==> config.mk <==
export PLATFORM = asap7
export DESIGN_NAME = sram_port_arbiter
export DESIGN_NICKNAME = d
export VERILOG_FILES = /design/src/rtl/calculator_pkg.sv /design/src/rtl/sram_port_arbiter_rr_pick.sv /design/src/rtl/sram_port_arbiter.sv
export SDC_FILE = /design/constraint.sdc
export NUM_CORES = 1
export LEC_CHECK = 0
export ABC_AREA = 1
export BUFFER_PORTS_ARGS = -buffer_cell BUFx3_ASAP7_75t_R
export CAP_MARGIN = 0
export CORE_AREA = 1 1 12.5 12.7
export CORNER = TC
export DETAILED_ROUTE_END_ITERATION = 10
export DIE_AREA = 0 0 13.5 13.7
export GPL_TIMING_DRIVEN = 0
export PLACE_DENSITY_LB_ADDON = 0.3
export RECOVER_POWER = 100
export SYNTH_ARGS = -nofsm -noshare
export SYNTH_HDL_FRONTEND = slang
export SYNTH_SLANG_ARGS = --single-unit
==> constraint.sdc <==
# times in ps, capacitances in fF
create_clock -name clk -period 620 [get_ports clk]
set_clock_uncertainty 10 [all_clocks]
set_input_delay 124 -clock clk [delete_from_list [all_inputs] [get_ports clk]]
set_output_delay 124 -clock clk [all_outputs]
set_load 0.5 [all_outputs]
==> src/rtl/calculator_pkg.sv <==
// Shared types and widths for the calculator SRAM datapath and its port arbiter.
// Pure declarations; no timing or backpressure of its own.
package calculator_pkg;

   localparam int ADDR_W = 9;
   localparam int DATA_W = 64;
   localparam int HALF_W = DATA_W / 2;
   localparam int CNT_W  = 16;

   typedef enum logic [1:0] {
      S_ARB_IDLE = 2'd0,
      S_ARB_OWN0 = 2'd1,
      S_ARB_OWN1 = 2'd2
   } arb_state_t;

   typedef struct packed {
      logic              en;
      logic              we;
      logic [ADDR_W-1:0] addr;
      logic [DATA_W-1:0] wdata;
   } mem_req_t;

   // Read-return tag captured at the transfer so an ownership switch cannot misroute it.
   typedef struct packed {
      logic vld;
      logic owner;
   } rd_tag_t;

   function automatic arb_state_t own_state(input logic owner);
      return owner ? S_ARB_OWN1 : S_ARB_OWN0;
   endfunction

   function automatic logic [CNT_W-1:0] sat_inc(input logic [CNT_W-1:0] v);
      return (v == {CNT_W{1'b1}}) ? v : v + CNT_W'(1);
   endfunction

endpackage

==> src/rtl/sram_port_arbiter_rr_pick.sv <==
// Two-way round-robin pick: single requester wins outright, a tie goes to the non-last owner.
// Combinational, zero latency; no backpressure.
module arb_rr_pick (
   input  logic [1:0] req,
   input  logic       last_owner,
   output logic       next_owner
);

   always_comb begin
      next_owner = last_owner;
      case (req)
         2'b01:   next_owner = 1'b0;
         2'b10:   next_owner = 1'b1;
         2'b11:   next_owner = ~last_owner;
         default: next_owner = last_owner;
      endcase
   end

endmodule

==> src/rtl/sram_port_arbiter.sv <==
// Arbitrates the calculator controller and host loader onto one split-bank SRAM port.
// Grant one cycle after request, read data one cycle after transfer; losers wait while req held.
module sram_port_arbiter
   import calculator_pkg::*;
#(
   parameter int BURST_MAX = 16
) (
   input  logic              clk,
   input  logic              rst,
   input  logic [1:0]        req_i,
   input  logic [1:0]        lock_i,
   input  logic [1:0]        we_i,
   input  logic [ADDR_W-1:0] addr0_i,
   input  logic [ADDR_W-1:0] addr1_i,
   input  logic [DATA_W-1:0] wdata0_i,
   input  logic [DATA_W-1:0] wdata1_i,
   output logic [1:0]        gnt_o,
   output logic [1:0]        rvalid_o,
   output logic [DATA_W-1:0] rdata_o,
   output logic              mem_en_o,
   output logic              mem_we_o,
   output logic [ADDR_W-1:0] mem_addr_o,
   output logic [HALF_W-1:0] mem_wdata_lo_o,
   output logic [HALF_W-1:0] mem_wdata_hi_o,
   input  logic [HALF_W-1:0] mem_rdata_lo_i,
   input  logic [HALF_W-1:0] mem_rdata_hi_i,
   output logic [CNT_W-1:0]  xfer_cnt0_o,
   output logic [CNT_W-1:0]  xfer_cnt1_o
);

   localparam int BC_W = $clog2(BURST_MAX + 1);
   localparam logic [BC_W-1:0] BURST_LAST = BC_W'(BURST_MAX - 1);

   arb_state_t       state_q, state_d;
   logic             last_owner_q;
   logic [BC_W-1:0]  burst_cnt_q;
   rd_tag_t          rd_tag_q;
   mem_req_t         mem_req;
   logic [CNT_W-1:0] xfer_cnt0_q, xfer_cnt1_q;

   logic own_vld, cur_owner, oth_owner, xfer, burst_done, pick_owner;

   assign own_vld    = (state_q != S_ARB_IDLE);
   assign cur_owner  = (state_q == S_ARB_OWN1);
   assign oth_owner  = ~cur_owner;
   assign xfer       = own_vld & req_i[cur_owner];
   assign burst_done = xfer & (burst_cnt_q == BURST_LAST);

   arb_rr_pick u_rr_pick (
      .req        (req_i),
      .last_owner (last_owner_q),
      .next_owner (pick_owner)
   );

   always_ff @(posedge clk or posedge rst) begin
      if (rst) begin
         state_q      <= S_ARB_IDLE;
         last_owner_q <= 1'b1;
      end else begin
         state_q <= state_d;
         if (state_d != state_q && state_d != S_ARB_IDLE)
            last_owner_q <= (state_d == S_ARB_OWN1);
      end
   end

   always_comb begin
      state_d = state_q;
      case (state_q)
         S_ARB_IDLE: begin
            if (|req_i)
               state_d = own_state(pick_owner);
         end
         S_ARB_OWN0, S_ARB_OWN1: begin
            if (!req_i[cur_owner])
               state_d = req_i[oth_owner] ? own_state(oth_owner) : S_ARB_IDLE;
            else if (burst_done && !lock_i[cur_owner] && req_i[oth_owner])
               state_d = own_state(oth_owner);
         end
         default: state_d = S_ARB_IDLE;
      endcase
   end

   always_comb begin
      gnt_o         = 2'b00;
      mem_req       = '0;
      mem_req.addr  = cur_owner ? addr1_i : addr0_i;
      mem_req.wdata = cur_owner ? wdata1_i : wdata0_i;
      case (state_q)
         S_ARB_OWN0: gnt_o = 2'b01;
         S_ARB_OWN1: gnt_o = 2'b10;
         default:    gnt_o = 2'b00;
      endcase
      if (xfer) begin
         mem_req.en = 1'b1;
         mem_req.we = we_i[cur_owner];
      end
   end

   // A full burst that does not hand over (locked or uncontested) restarts the count.
   always_ff @(posedge clk or posedge rst) begin
      if (rst)
         burst_cnt_q <= '0;
      else if (state_d != state_q || burst_done)
         burst_cnt_q <= '0;
      else if (xfer)
         burst_cnt_q <= burst_cnt_q + BC_W'(1);
   end

   always_ff @(posedge clk or posedge rst) begin
      if (rst) begin
         rd_tag_q    <= '0;
         xfer_cnt0_q <= '0;
         xfer_cnt1_q <= '0;
      end else begin
         rd_tag_q <= '{vld: xfer & ~we_i[cur_owner], owner: cur_owner};
         if (xfer && !cur_owner)
            xfer_cnt0_q <= sat_inc(xfer_cnt0_q);
         if (xfer && cur_owner)
            xfer_cnt1_q <= sat_inc(xfer_cnt1_q);
      end
   end

   assign mem_en_o       = mem_req.en;
   assign mem_we_o       = mem_req.we;
   assign mem_addr_o     = mem_req.addr;
   assign mem_wdata_lo_o = mem_req.wdata[HALF_W-1:0];
   assign mem_wdata_hi_o = mem_req.wdata[DATA_W-1:HALF_W];

   assign rvalid_o    = {rd_tag_q.vld & rd_tag_q.owner, rd_tag_q.vld & ~rd_tag_q.owner};
   assign rdata_o     = {mem_rdata_hi_i, mem_rdata_lo_i};
   assign xfer_cnt0_o = xfer_cnt0_q;
   assign xfer_cnt1_o = xfer_cnt1_q;

endmodule

# [Word-level counts from Yosys, hierarchy flattened]
# Index checks and enable logic that the tools add are counted.
[classes] addsub=3 n_lt_le_gt_ge=2 eq_ne=10 muxes=22 n_bitwise=11 reduce_logical=16
[op_table] operator="two-way mux 64 bit" count=1
[op_table] operator="adder 16 x 1 -> 16 bit, second input constant" count=2
[op_table] operator="equality test 16 bit, second input constant" count=2
[op_table] operator="two-way mux 2 bit" count=7
[op_table] operator="two-way mux 5 bit" count=2
[op_table] operator="two-way mux 9 bit" count=1
[op_table] operator="equality test 2 bit, second input constant" count=4
[op_table] operator="two-way mux 1 bit" count=8
[op_table] operator="case mux 2 bit (2 select lines)" count=2
[op_table] operator="NOT 1 bit" count=6
[op_table] operator="nonzero test 2 bit" count=3
[op_table] operator="adder 5 x 1 -> 5 bit, second input constant" count=1
[op_table] operator="AND 1 bit" count=5
[op_table] operator="equality test 5 x 4 -> 1 bit, second input constant" count=1
[op_table] operator="logical AND 1 bit" count=5
[op_table] operator="equality test 2 x 1 -> 1 bit, second input constant" count=2
[op_table] operator="< comparator 1 x 2 -> 1 bit, second input constant" count=2
[op_table] operator="AND reduction 2 bit" count=2
[op_table] operator="OR reduction 2 bit" count=2
[op_table] operator="case mux 1 bit (3 select lines)" count=1
[op_table] operator="logical NOT 1 bit" count=2
[op_table] operator="logical NOT 2 bit" count=1
[op_table] operator="!= test 2 bit" count=1
[op_table] operator="logical OR 1 bit" count=1
[word_totals] ff_bits=42 in_bits=218 out_inout_bits=175 wordCells=71

# [Logic depth before layout (Yosys ltp)]
# Gate-level depths: netlist of the first run.
[logic_depth] depth_word=13 mapped_depth=14 mapped_depth_nobuf=13

# [Cells and area by module]
# Synthesis of the first run repeated with hierarchy kept, for this count alone.
[hier_totals] hier_cells=509 hier_area_um2=57.445
[by_module_without_submodules] module="sram_port_arbiter" instances=1 cells_per_inst=506 area_each_um2=57.066 seq_area_each_um2=15.921
[by_module_without_submodules] module="arb_rr_pick" instances=1 cells_per_inst=3 area_each_um2=0.379 seq_area_each_um2=0.000

# [Worst setup path before layout of the first run]
# Ideal clock, no wire load.
[synth_timing] kind="input to register" from="input req_i[1]" to="register burst_cnt_q[4]" setup_time_ps=21.5 arrival_time_ps=369.1 t_required_ps=588.5 slack_ps=219.5 stages=11 path_buffers=1 path_cell_list="BUFx2 > INVx1 > OAI21x1 > NAND2x2 > NOR2x1 > AOI21x1 > AOI21x1 > OAI21x1 > XOR2x1 > NOR2x2 > AND3x1"
[synth_between] elab_chain_len=12 elab_cells_between_ends=23 classes_between="eq/ne (4); mux (12); bitwise (2); reduce/logical (5)"
[synth_rtl] item="from (decl)" line_no="sram_port_arbiter.sv:10" rtl="input logic [1:0] req_i,"
[synth_rtl] item="two-way mux 1 bit (not written as such) (2 in a row)" line_no="sram_port_arbiter.sv:46, sram_port_arbiter.sv:74"
[synth_rtl] item="AND 1 bit" line_no="sram_port_arbiter.sv:46" rtl="assign xfer = own_vld & req_i[cur_owner];"
[synth_rtl] item="AND 1 bit" line_no="sram_port_arbiter.sv:47" rtl="assign burst_done = xfer & (burst_cnt_q == BURST_LAST);"
[synth_rtl] item="logical AND 1 bit (2 in a row)" line_no="sram_port_arbiter.sv:76" rtl="else if (burst_done && !lock_i[cur_owner] && req_i[oth_owner])"
[synth_rtl] item="two-way mux 2 bit" line_no="sram_port_arbiter.sv:76"
[synth_rtl] item="two-way mux 2 bit" line_no="sram_port_arbiter.sv:74" rtl="if (!req_i[cur_owner])"
[synth_rtl] item="case mux 2 bit (2 select lines) *" line_no="sram_port_arbiter.sv:68" rtl="case (state_q)"
[synth_rtl] item="net state_d[0]" line_no="sram_port_arbiter.sv:34" rtl="arb_state_t state_q, state_d;"
[synth_rtl] item="!= test 2 bit *" line_no="sram_port_arbiter.sv:103" rtl="else if (state_d != state_q || burst_done)"
[synth_rtl] item="logical OR 1 bit *" line_no="sram_port_arbiter.sv:103"
[synth_rtl] item="two-way mux 5 bit or nonzero test 2 bit (tied branches)"
[synth_rtl] item="to (signal assigned)" line_no="sram_port_arbiter.sv:106" rtl="burst_cnt_q <= burst_cnt_q + BC_W'(1);"
[synth_rtl] item="to (decl)" line_no="sram_port_arbiter.sv:36" rtl="logic [BC_W-1:0] burst_cnt_q;"
# Mark *: on every way through the listed nets, which the timed path passes. The rest lies on a longest branch. The select of a mux whose other input is x is not followed.
# A chain may end at the register's enable or synchronous reset.

# [Final worst setup path of the first run]
[layout_timing] from="register state_q[1]" to="output mem_addr_o[4]"
[layout_between] elab_chain_len=2
[layout_rtl] item="from (decl)" line_no="sram_port_arbiter.sv:34"
[layout_rtl] item="from (signal assigned)" line_no="sram_port_arbiter.sv:60" rtl="state_q <= state_d;"
[layout_rtl] item="equality test 2 bit" line_no="sram_port_arbiter.sv:44" rtl="assign cur_owner = (state_q == S_ARB_OWN1);"
[layout_rtl] item="two-way mux 9 bit" line_no="sram_port_arbiter.sv:86" rtl="mem_req.addr = cur_owner ? addr1_i : addr0_i;"
[layout_rtl] item="to (decl)" line_no="sram_port_arbiter.sv:22" rtl="output logic [ADDR_W-1:0] mem_addr_o,"
# No other way between the ends.

==> flow_summary.toml, run 1 <==
[timing]
hold_violations = 0
final_max_slew_viol_count = 0
relSlewSlack_pct = 46.6
rsz0062_at_grt = "false"
period_minus_slack_ps = 521
post-route-period-util_pct = 84.0
tightest_slew_ps = 171
fin_ws_ps = 99.4
fmax_mhz = 1920
fin_tns_setup_ps = 0
setup_violations = 0

[logic_synthesis]
synth_comb_area_leader = "simple AND/OR/NAND/NOR gates"
yosysWarnings = 1
synthArstFlopShare_pct = 100
yosysSeqAreaShare_pct = 28.2
synth_compound_area_share_pct = 19.4
synth-adder-area-share_pct = 0
synth-xor-area-share_pct = 5.42
synthCells = 503
synth_ff_type = "DFFASRHQNx1"
synth.avg_cell_area_um2 = 0.112
ys_types = 32
synthSimpleGateAreaFrac_pct = 29.6
syn-cell-area_um2 = 56.5
ys_seq_elements = 42

[clock_network]
cts-root-buf = "BUFx4"
cts_hold_buf = 0
worstSkewPairLatency_ps = 58
cts_buffer_depth = 2
cts_tree = "done"
cts.reportedPaths.clkPinSlew_ps = 25
cts_setup_buffers = 0
cts_buffers = 5
clock_sinks = 42
htree_levels = 2
ctsResizeCount = 0

[power_and_ir_drop]
ir_drop_mv = 2.54
leakage_uw = 0.0736
powerDensity_mw_per_mm2 = 6210
total_power_uw = 542

[critical_path]
cp.arrival_ps = 387
path_class = "reg2out"
critPathLaunchType = "flip-flop"
cp_max_fo = 10
rrSetupSlack_ps = 116
r2r-start = "state_q[0]"
rr_worst_depth = 12
required_ps = 486
r2r-end = "burst_cnt_q[4]"
crit_path_end_kind = "output pin"

[floorplanning]
rows = 43
core_um2 = 133
die_w_um = 13.5
io_pins = 393
start_util_pct = 42.5
die-area_um2 = 185
die_height_um = 13.7

[routing]
m4_wirelength_um = 385
wl_m3_um = 894
final_antenna_net_count = 0
routed_wl_um = 2160
drc = 0
drt_iter0_markers = 85
vias = 6291
wl_per_cell_um = 2.24
viasPerCell = 6.51
first_pass_iters = 4
m2_length_um = 650

[global_route]
grt_remaining_overflow = 0
track_usage_pct = 13.4
grt_pass1_wl_um = 3150
grt_pass1_vias = 5984
grt_start_max_net_pins = 23

[layout]
nets = 1097
layout_common_cells = "BUFx2 (267), BUFx3 (154), AND3x1 (83), AO21x1 (83), INVx1 (56)"
area_delta_synth_final_pct = 54.4
multi_input_area_um2 = 30.6
fin_util_pct = 65.7
layout_commonest_cell = "BUFx2"
n_antenna_cell = 0
regArea_um2 = 15.9
final_cells = 966
fillerInstances = 831
drive_gt1_share_pct = 54.0

[hold_path]
holdPathEnd = "xfer_cnt1_o[14]"
hold_path_depth = 1
min_from = "xfer_cnt1_o[14]"
min_path_type = "reg2reg"

[place]
placed_cells = 958
globalplace.congestion = 0.661
place_ws_ps = 172
hpwlAfterDp_um = 1930
io_buffers = 327

[run_status]
status = "finished clean"

[run]
maxCapViolations = 0
[per-layer routing]
metal  GRT usage, %  share of wire, %
M4             8.32                18
M7                0                 0
M5             7.92                11
M3             24.5                41
M2             26.1                30
M6                0                 0
[synthesized netlist by cell type, types with 2 or more instances]
| cell | count | area share, % |
|---|---|---|
| AND2x2 | 11 | 1.7 |
| AND3x1 | 83 | 13 |
| AO21x1 | 83 | 13 |
| AOI21x1 | 10 | 2.1 |
| BUFx2 | 90 | 12 |
| DFFASRHQNx1 | 42 | 28 |
| INVx1 | 54 | 4.2 |
| INVx2 | 2 | 0.21 |
| NAND2x1 | 21 | 3.2 |
| NAND2x2 | 2 | 0.52 |
| NAND3x1 | 14 | 4.0 |
| NOR2x1 | 29 | 4.5 |
| NOR2x2 | 4 | 1.0 |
| OA21x2 | 11 | 2.0 |
| OAI21x1 | 10 | 2.1 |
| OR3x1 | 3 | 0.46 |
| OR4x1 | 3 | 0.54 |
| XOR2x2 | 17 | 4.8 |
[cells by family (layout without fill, tap and decap cells)]
kind of cell           after synthesis  after routing
AND/OR/NAND/NOR                    174            174
buffers and inverters              151            487
AO/OA/AOI/OAI                      116            116
flip-flops                          42             42
XOR/XNOR                            19             19
other                                1             42
[registers in the layout, summed over array words and instances (netlist names)]
signal	count
xfer_cnt1_o	16
state_q	2
rd_tag_q	2
xfer_cnt0_o	16
burst_cnt_q	5
last_owner_q	1
[final cells by class]
| type | instances | share of cell area [%] |
|---|---|---|
| Inverter | 58 | 2.94 |
| Tap cell | 86 | 2.87 |
| Buffer | 93 | 7.77 |
| Timing Repair Buffer | 328 | 30.0 |
| Tie cell | 42 | 2.10 |
| Sequential cell | 42 | 18.2 |
| Clock inverter | 1 | 0.100 |
| Multi-Input combinational cell | 309 | 35.0 |
| Clock buffer | 7 | 1.02 |
[stage by stage]
step / instance area [um^2] / hold WS, ps
final: 87.3 / 47.5
after global routing: 87.3 / 50.4
after CTS: 90.7 / 47.6
after detailed placement: 89.7 / 48.5
after global placement: 89.4 / 48.2
after floorplan: 58.3 / 46.1
[worst max-delay path, stage by stage (launching register included)]
cell         delay [ps]
DFFASRHQNx1          57
BUFx2                35
INVx1                45
NAND2x1              50
BUFx2                44
BUFx2                40
AO21x1               31
BUFx2                22
[worst max path at each step]
| stage | startpoint | to | slack [ps] | depth (start not counted) |
|---|---|---|---|---|
| 2_1_floorplan | req_i[1] | burst_cnt_q[4] | 219 | 11 |
| 3_3_place_gp | req_i[0] | burst_cnt_q[0] | 182 | 14 |
| 3_5_place_dp | req_i[0] | burst_cnt_q[4] | 172 | 13 |
| 4_1_cts | state_q[1] | mem_addr_o[4] | 164 | 7 |
| 5_1_grt | state_q[1] | mem_addr_o[4] | 82 | 7 |
| 6_report | state_q[1] | mem_addr_o[4] | 99 | 7 |
[power by group]
part | leakage [uW] | internal (uW) | switching [uW]
Clock | 0.00124 | 27.5 | 27.2
Combinational | 0.0653 | 192 | 191
Sequential | 0.00705 | 90.1 | 14.5
Power figures use the tool's default switching activity.
==> run 2: changes to the inputs <==
Settings changed: CORE_AREA 1 1 12.5 12.7 to 1 1 12.9 13.1, DIE_AREA 0 0 13.5 13.7 to 0 0 13.9 14.1.
Clock period 620 ps to 530 ps, I/O delays scaled along.
==> run 2 against run 1 <==
Effect of this change:
- via count decreased by 4.6%
- die area increased by 6.0%
- first-iteration DRC count increased by 11%
- cell count increased by 0.21%
- largest cell class unchanged
==> flow_summary.toml, run 2 (synthesis gave the netlist of run 1 again) <==
[global_route]
track_usage_pct = 12.6
grt_pass1_wl_um = 3080
grt_pass1_vias = 5861
grt_remaining_overflow = 0
grt_start_max_net_pins = 23

[power_and_ir_drop]
ir_drop_mv = 1.93
powerDensity_mw_per_mm2 = 7170
leakage_uw = 0.0739

[clock_network]
htree_levels = 2
ctsResizeCount = 0
cts.reportedPaths.clkPinSlew_ps = 25
worstSkewPairLatency_ps = 57
cts-root-buf = "BUFx4"
cts_hold_buf = 0
cts_setup_buffers = 0
cts_tree = "done"
cts_buffers = 5
clock_sinks = 42
cts_buffer_depth = 2

[timing]
post-route-period-util_pct = 85.3
setup_violations = 0
tightest_slew_ps = 188
rsz0062_at_grt = "false"
fin_tns_setup_ps = 0
fmax_mhz = 2210
hold_violations = 0
holdWs_ps = 46.8
relSlewSlack_pct = 41.1
final_max_slew_viol_count = 0
period_minus_slack_ps = 452

[floorplanning]
die_w_um = 13.9
die_height_um = 14.1
io_pins = 393
rows = 44
start_util_pct = 40.2
die-area_um2 = 196
core_um2 = 140

[layout]
layout_commonest_cell = "BUFx2"
area_delta_synth_final_pct = 54.7
drive_gt1_share_pct = 54.2
nets = 1097
n_antenna_cell = 0
layout_common_cells = "BUFx2 (268), BUFx3 (153), AND3x1 (83), AO21x1 (83), INVx1 (54)"

[place]
globalplace.congestion = 0.631
hpwlAfterDp_um = 1880
io_buffers = 327

[routing]
drt_iter0_markers = 94
routed_wl_um = 2120
wl_per_cell_um = 2.19
drc = 0
vias = 6004
final_antenna_net_count = 0
first_pass_iters = 3
viasPerCell = 6.20

[run_status]
status = "finished clean"

[critical_path]
path_class = "reg2out"
critPathLaunchType = "flip-flop"
rr_worst_depth = 12
cp_max_fo = 10
crit_path_end_kind = "output pin"
r2r-end = "burst_cnt_q[4]"
rrSetupSlack_ps = 82
cp.arrival_ps = 336
r2r-start = "state_q[0]"
required_ps = 414

[hold_path]
min_from = "xfer_cnt1_o[14]"
holdPathEnd = "xfer_cnt1_o[14]"
hold_path_depth = 1
min_path_type = "reg2reg"

[run]
maxCapViolations = 0
## run 2: cell types whose count changed in the layout (fill, tap and decap cells not counted)
cell | previous run | this run
BUFx10 | 1 | 0
BUFx12f | 0 | 1
BUFx2 | 267 | 268
BUFx3 | 154 | 153
BUFx8 | 1 | 0
INVx1 | 56 | 54
INVx3 | 0 | 1
INVx4 | 1 | 2
INVx8 | 0 | 1
## run 2: how the worst max path moves through the flow
| stage | start | end | slack [ps] | depth (start not counted) |
|---|---|---|---|---|
| 2_1_floorplan | req_i[1] | burst_cnt_q[4] | 147 | 11 |
| 3_3_place_gp | req_i[0] | burst_cnt_q[4] | 101 | 13 |
| 3_5_place_dp | req_i[0] | burst_cnt_q[4] | 100 | 13 |
| 4_1_cts | state_q[1] | mem_addr_o[2] | 98 | 7 |
| 5_1_grt | state_q[0] | mem_wdata_hi_o[14] | 65 | 6 |
| 6_report | state_q[0] | mem_addr_o[2] | 78 | 6 |
## run 2: critical path, cell delays in order (launching register included)
cell	delay, ps
DFFASRHQNx1	58
BUFx2	40
NAND2x1	44
BUFx2	46
BUFx2	41
AO21x1	28
BUFx2	20
## run 2: where the power goes
group          internal (uW)  switching [uW]
combinational            229             224
clock                   20.7            31.1
sequential               105            16.8
## run 2: layer usage
layer | vias up | wire length, um | GRT usage, %
M2 | 2859 | 637 | 24.6
M1 | 2295 | - | -
M4 | 226 | 464 | 10.8
M6 | 0 | 0 | 0
M5 | 0 | 209 | 6.39
M7 | - | 0 | 0
M3 | 624 | 812 | 21.2
## run 2: area by class of cell
type | instances | area (um^2)
clock buffers | 6 | 0.583
repair buffers | 328 | 26.1
multi-input cells | 309 | 30.6
clock inverters | 2 | 0.160
well taps | 88 | 2.57
tie cells | 42 | 1.84
fillers | 934 | 53.0
inverters | 58 | 2.71
flip-flops and latches | 42 | 15.9
plain buffers | 93 | 6.97
## run 2: per-stage QoR
| stage | cell area [um^2] | setup WS [ps] | util [%] | total power, uW | std cells |
|---|---|---|---|---|---|
| floorplan | 58.3 | 147 | - | 424 | 544 |
| global placement | 89.5 | 101 | 63.7 | 614 | 959 |
| detailed placement | 89.8 | 100 | 63.9 | 617 | 960 |
| CTS | 90.5 | 97.5 | 64.4 | 669 | 968 |
| global route | 87.5 | 64.5 | 62.2 | 654 | 968 |
| finish | 87.5 | 77.8 | 62.2 | 627 | 968 |
==> run 3: changes to the inputs <==
Settings changed: BUFFER_PORTS_ARGS -buffer_cell BUFx3_ASAP7_75t_R to -buffer_cell BUFx2_ASAP7_75t_R.
==> run 3 against run 2 <==
Effect of this change:
- register-to-register slack got worse by 14 ps
- clock-buffer cell count increased by 1
- wire length decreased by 1.7%
- clock power about the same
- via count increased by 0.65%
- die area unchanged
- critical path depth increased by 1
- worst setup slack got worse by 10 ps
- maximum frequency decreased by 2.2%
- core utilization decreased by 1.7 points
- sequential power about the same
- power decreased by 2.0%
- critical endpoint is now mem_we_o
- largest cell class unchanged
==> flow_summary.toml, run 3 (synthesis gave the netlist of run 1 again) <==
[run_status]
status = "finished clean"

[timing]
post-route-period-util_pct = 87.3
tightest_slew_ps = 192
period_minus_slack_ps = 463
fmax_mhz = 2160
setup_violations = 0
relSlewSlack_pct = 39.9
fin_tns_setup_ps = 0
hold_violations = 0
rsz0062_at_grt = "false"
final_max_slew_viol_count = 0

[critical_path]
crit_path_end_kind = "output pin"
cp.arrival_ps = 347
r2r-end = "burst_cnt_q[4]"
path_class = "reg2out"
cp_max_fo = 9
rrSetupSlack_ps = 68
required_ps = 414
r2r-start = "state_q[0]"
rr_worst_depth = 12
critPathLaunchType = "flip-flop"

[routing]
final_antenna_net_count = 0
drt_iter0_markers = 132
vias = 6043
wl_per_cell_um = 2.16
drc = 0
viasPerCell = 6.24
routed_wl_um = 2090
first_pass_iters = 4

[hold_path]
min_path_type = "reg2reg"
holdPathEnd = "xfer_cnt1_o[14]"
min_from = "xfer_cnt1_o[14]"
hold_path_depth = 1

[layout]
drive_gt1_share_pct = 54.3
nets = 1097
layout_commonest_cell = "BUFx2"
fin_util_pct = 60.6
n_antenna_cell = 0
layout_common_cells = "BUFx2 (422), AND3x1 (83), AO21x1 (83)"
area_delta_synth_final_pct = 50.6

[floorplanning]
die-area_um2 = 196
rows = 44
io_pins = 393
die_w_um = 13.9
core_um2 = 140
start_util_pct = 40.2
die_height_um = 14.1

[place]
io_buffers = 327
hpwlAfterDp_um = 1860
globalplace.congestion = 0.652

[clock_network]
cts_hold_buf = 0
htree_levels = 2
cts.reportedPaths.clkPinSlew_ps = 25
cts_buffer_depth = 2
clock_sinks = 42
cts-root-buf = "BUFx4"
cts_setup_buffers = 0
ctsResizeCount = 0
cts_buffers = 5
cts_tree = "done"
worstSkewPairLatency_ps = 57

[power_and_ir_drop]
comb_power_share_pct = 71.8
leakage_uw = 0.0682
ir_drop_mv = 1.77
clkPwrFrac_pct = 8.4
powerDensity_mw_per_mm2 = 7220
switching_power_uw = 269
swShare_pct = 43.8
intPower_uw = 346
pwr-share-seq_pct = 19.8

[run]
maxCapViolations = 0

[global_route]
grt_pass1_vias = 5825
grt_pass1_wl_um = 2990
grt_remaining_overflow = 0
grt_start_max_net_pins = 23
track_usage_pct = 12.1
run 3: how the worst max path moves through the flow:
stage                     startpoint             end  slack (ps)  cells past startpoint
after floorplan             req_i[1]  burst_cnt_q[4]         147                     11
after global placement      req_i[0]  burst_cnt_q[4]          96                     13
after detailed placement    req_i[0]  burst_cnt_q[0]          96                     14
after CTS                 state_q[1]   mem_addr_o[2]          97                      7
after global routing      state_q[0]  burst_cnt_q[4]          49                     12
final                     state_q[0]        mem_we_o          67                      7
run 3: critical path, stage by stage, from the launching register on:
cell         delay (ps)
DFFASRHQNx1          58
BUFx2                38
INVx1                40
NOR2x1               52
AOI21x1              22
BUFx3                36
NOR2x1               18
BUFx2                21
run 3: area by class of cell:
| class | instances | area (um^2) |
|---|---|---|
| tap | 88 | 2.57 |
| sequential | 42 | 15.9 |
| fill | 853 | 55.4 |
| tie | 42 | 1.84 |
| buffer | 93 | 6.79 |
| clock inverter | 1 | 0.0729 |
| multi-input combinational | 309 | 30.7 |
| inverter | 58 | 2.67 |
| clock buffer | 7 | 0.656 |
| timing repair buffer | 328 | 23.9 |
run 3: routing by layer:
metal / GRT usage (%) / wire length (um) / vias up / share of wire, %
M2: 24.8 / 663 / 2887 / 32
M5: 6.41 / 212 / 0 / 10
M4: 9.61 / 429 / 229 / 21
M7: 0 / 0 / - / 0
M6: 0 / 0 / 0 / 0
M1: - / - / 2295 / -
M3: 19.9 / 781 / 632 / 37
run 3: power groups by stage:
stage	Combinational (uW)	Sequential, uW	Clock (uW)
3_3_place_gp	448	125	0
4_1_cts	452	123	52.1
5_1_grt	463	123	54.9
6_report	441	122	51.6
2_1_floorplan	301	123	0
3_5_place_dp	451	125	0
run 3: through the flow:
stage | instances | worst slack (ps) | cell area, um^2 | hold WS (ps) | total power [uW]
4_1_cts | 968 | 96.8 | 85.7 | 47.6 | 626
5_1_grt | 968 | 49.0 | 85.1 | 49.8 | 641
2_1_floorplan | 544 | 147 | 58.3 | 46.1 | 424
3_5_place_dp | 960 | 95.7 | 85.0 | 48.4 | 576
3_3_place_gp | 959 | 95.8 | 84.7 | 48.3 | 573
6_report | 968 | 67.5 | 85.1 | 47.5 | 615
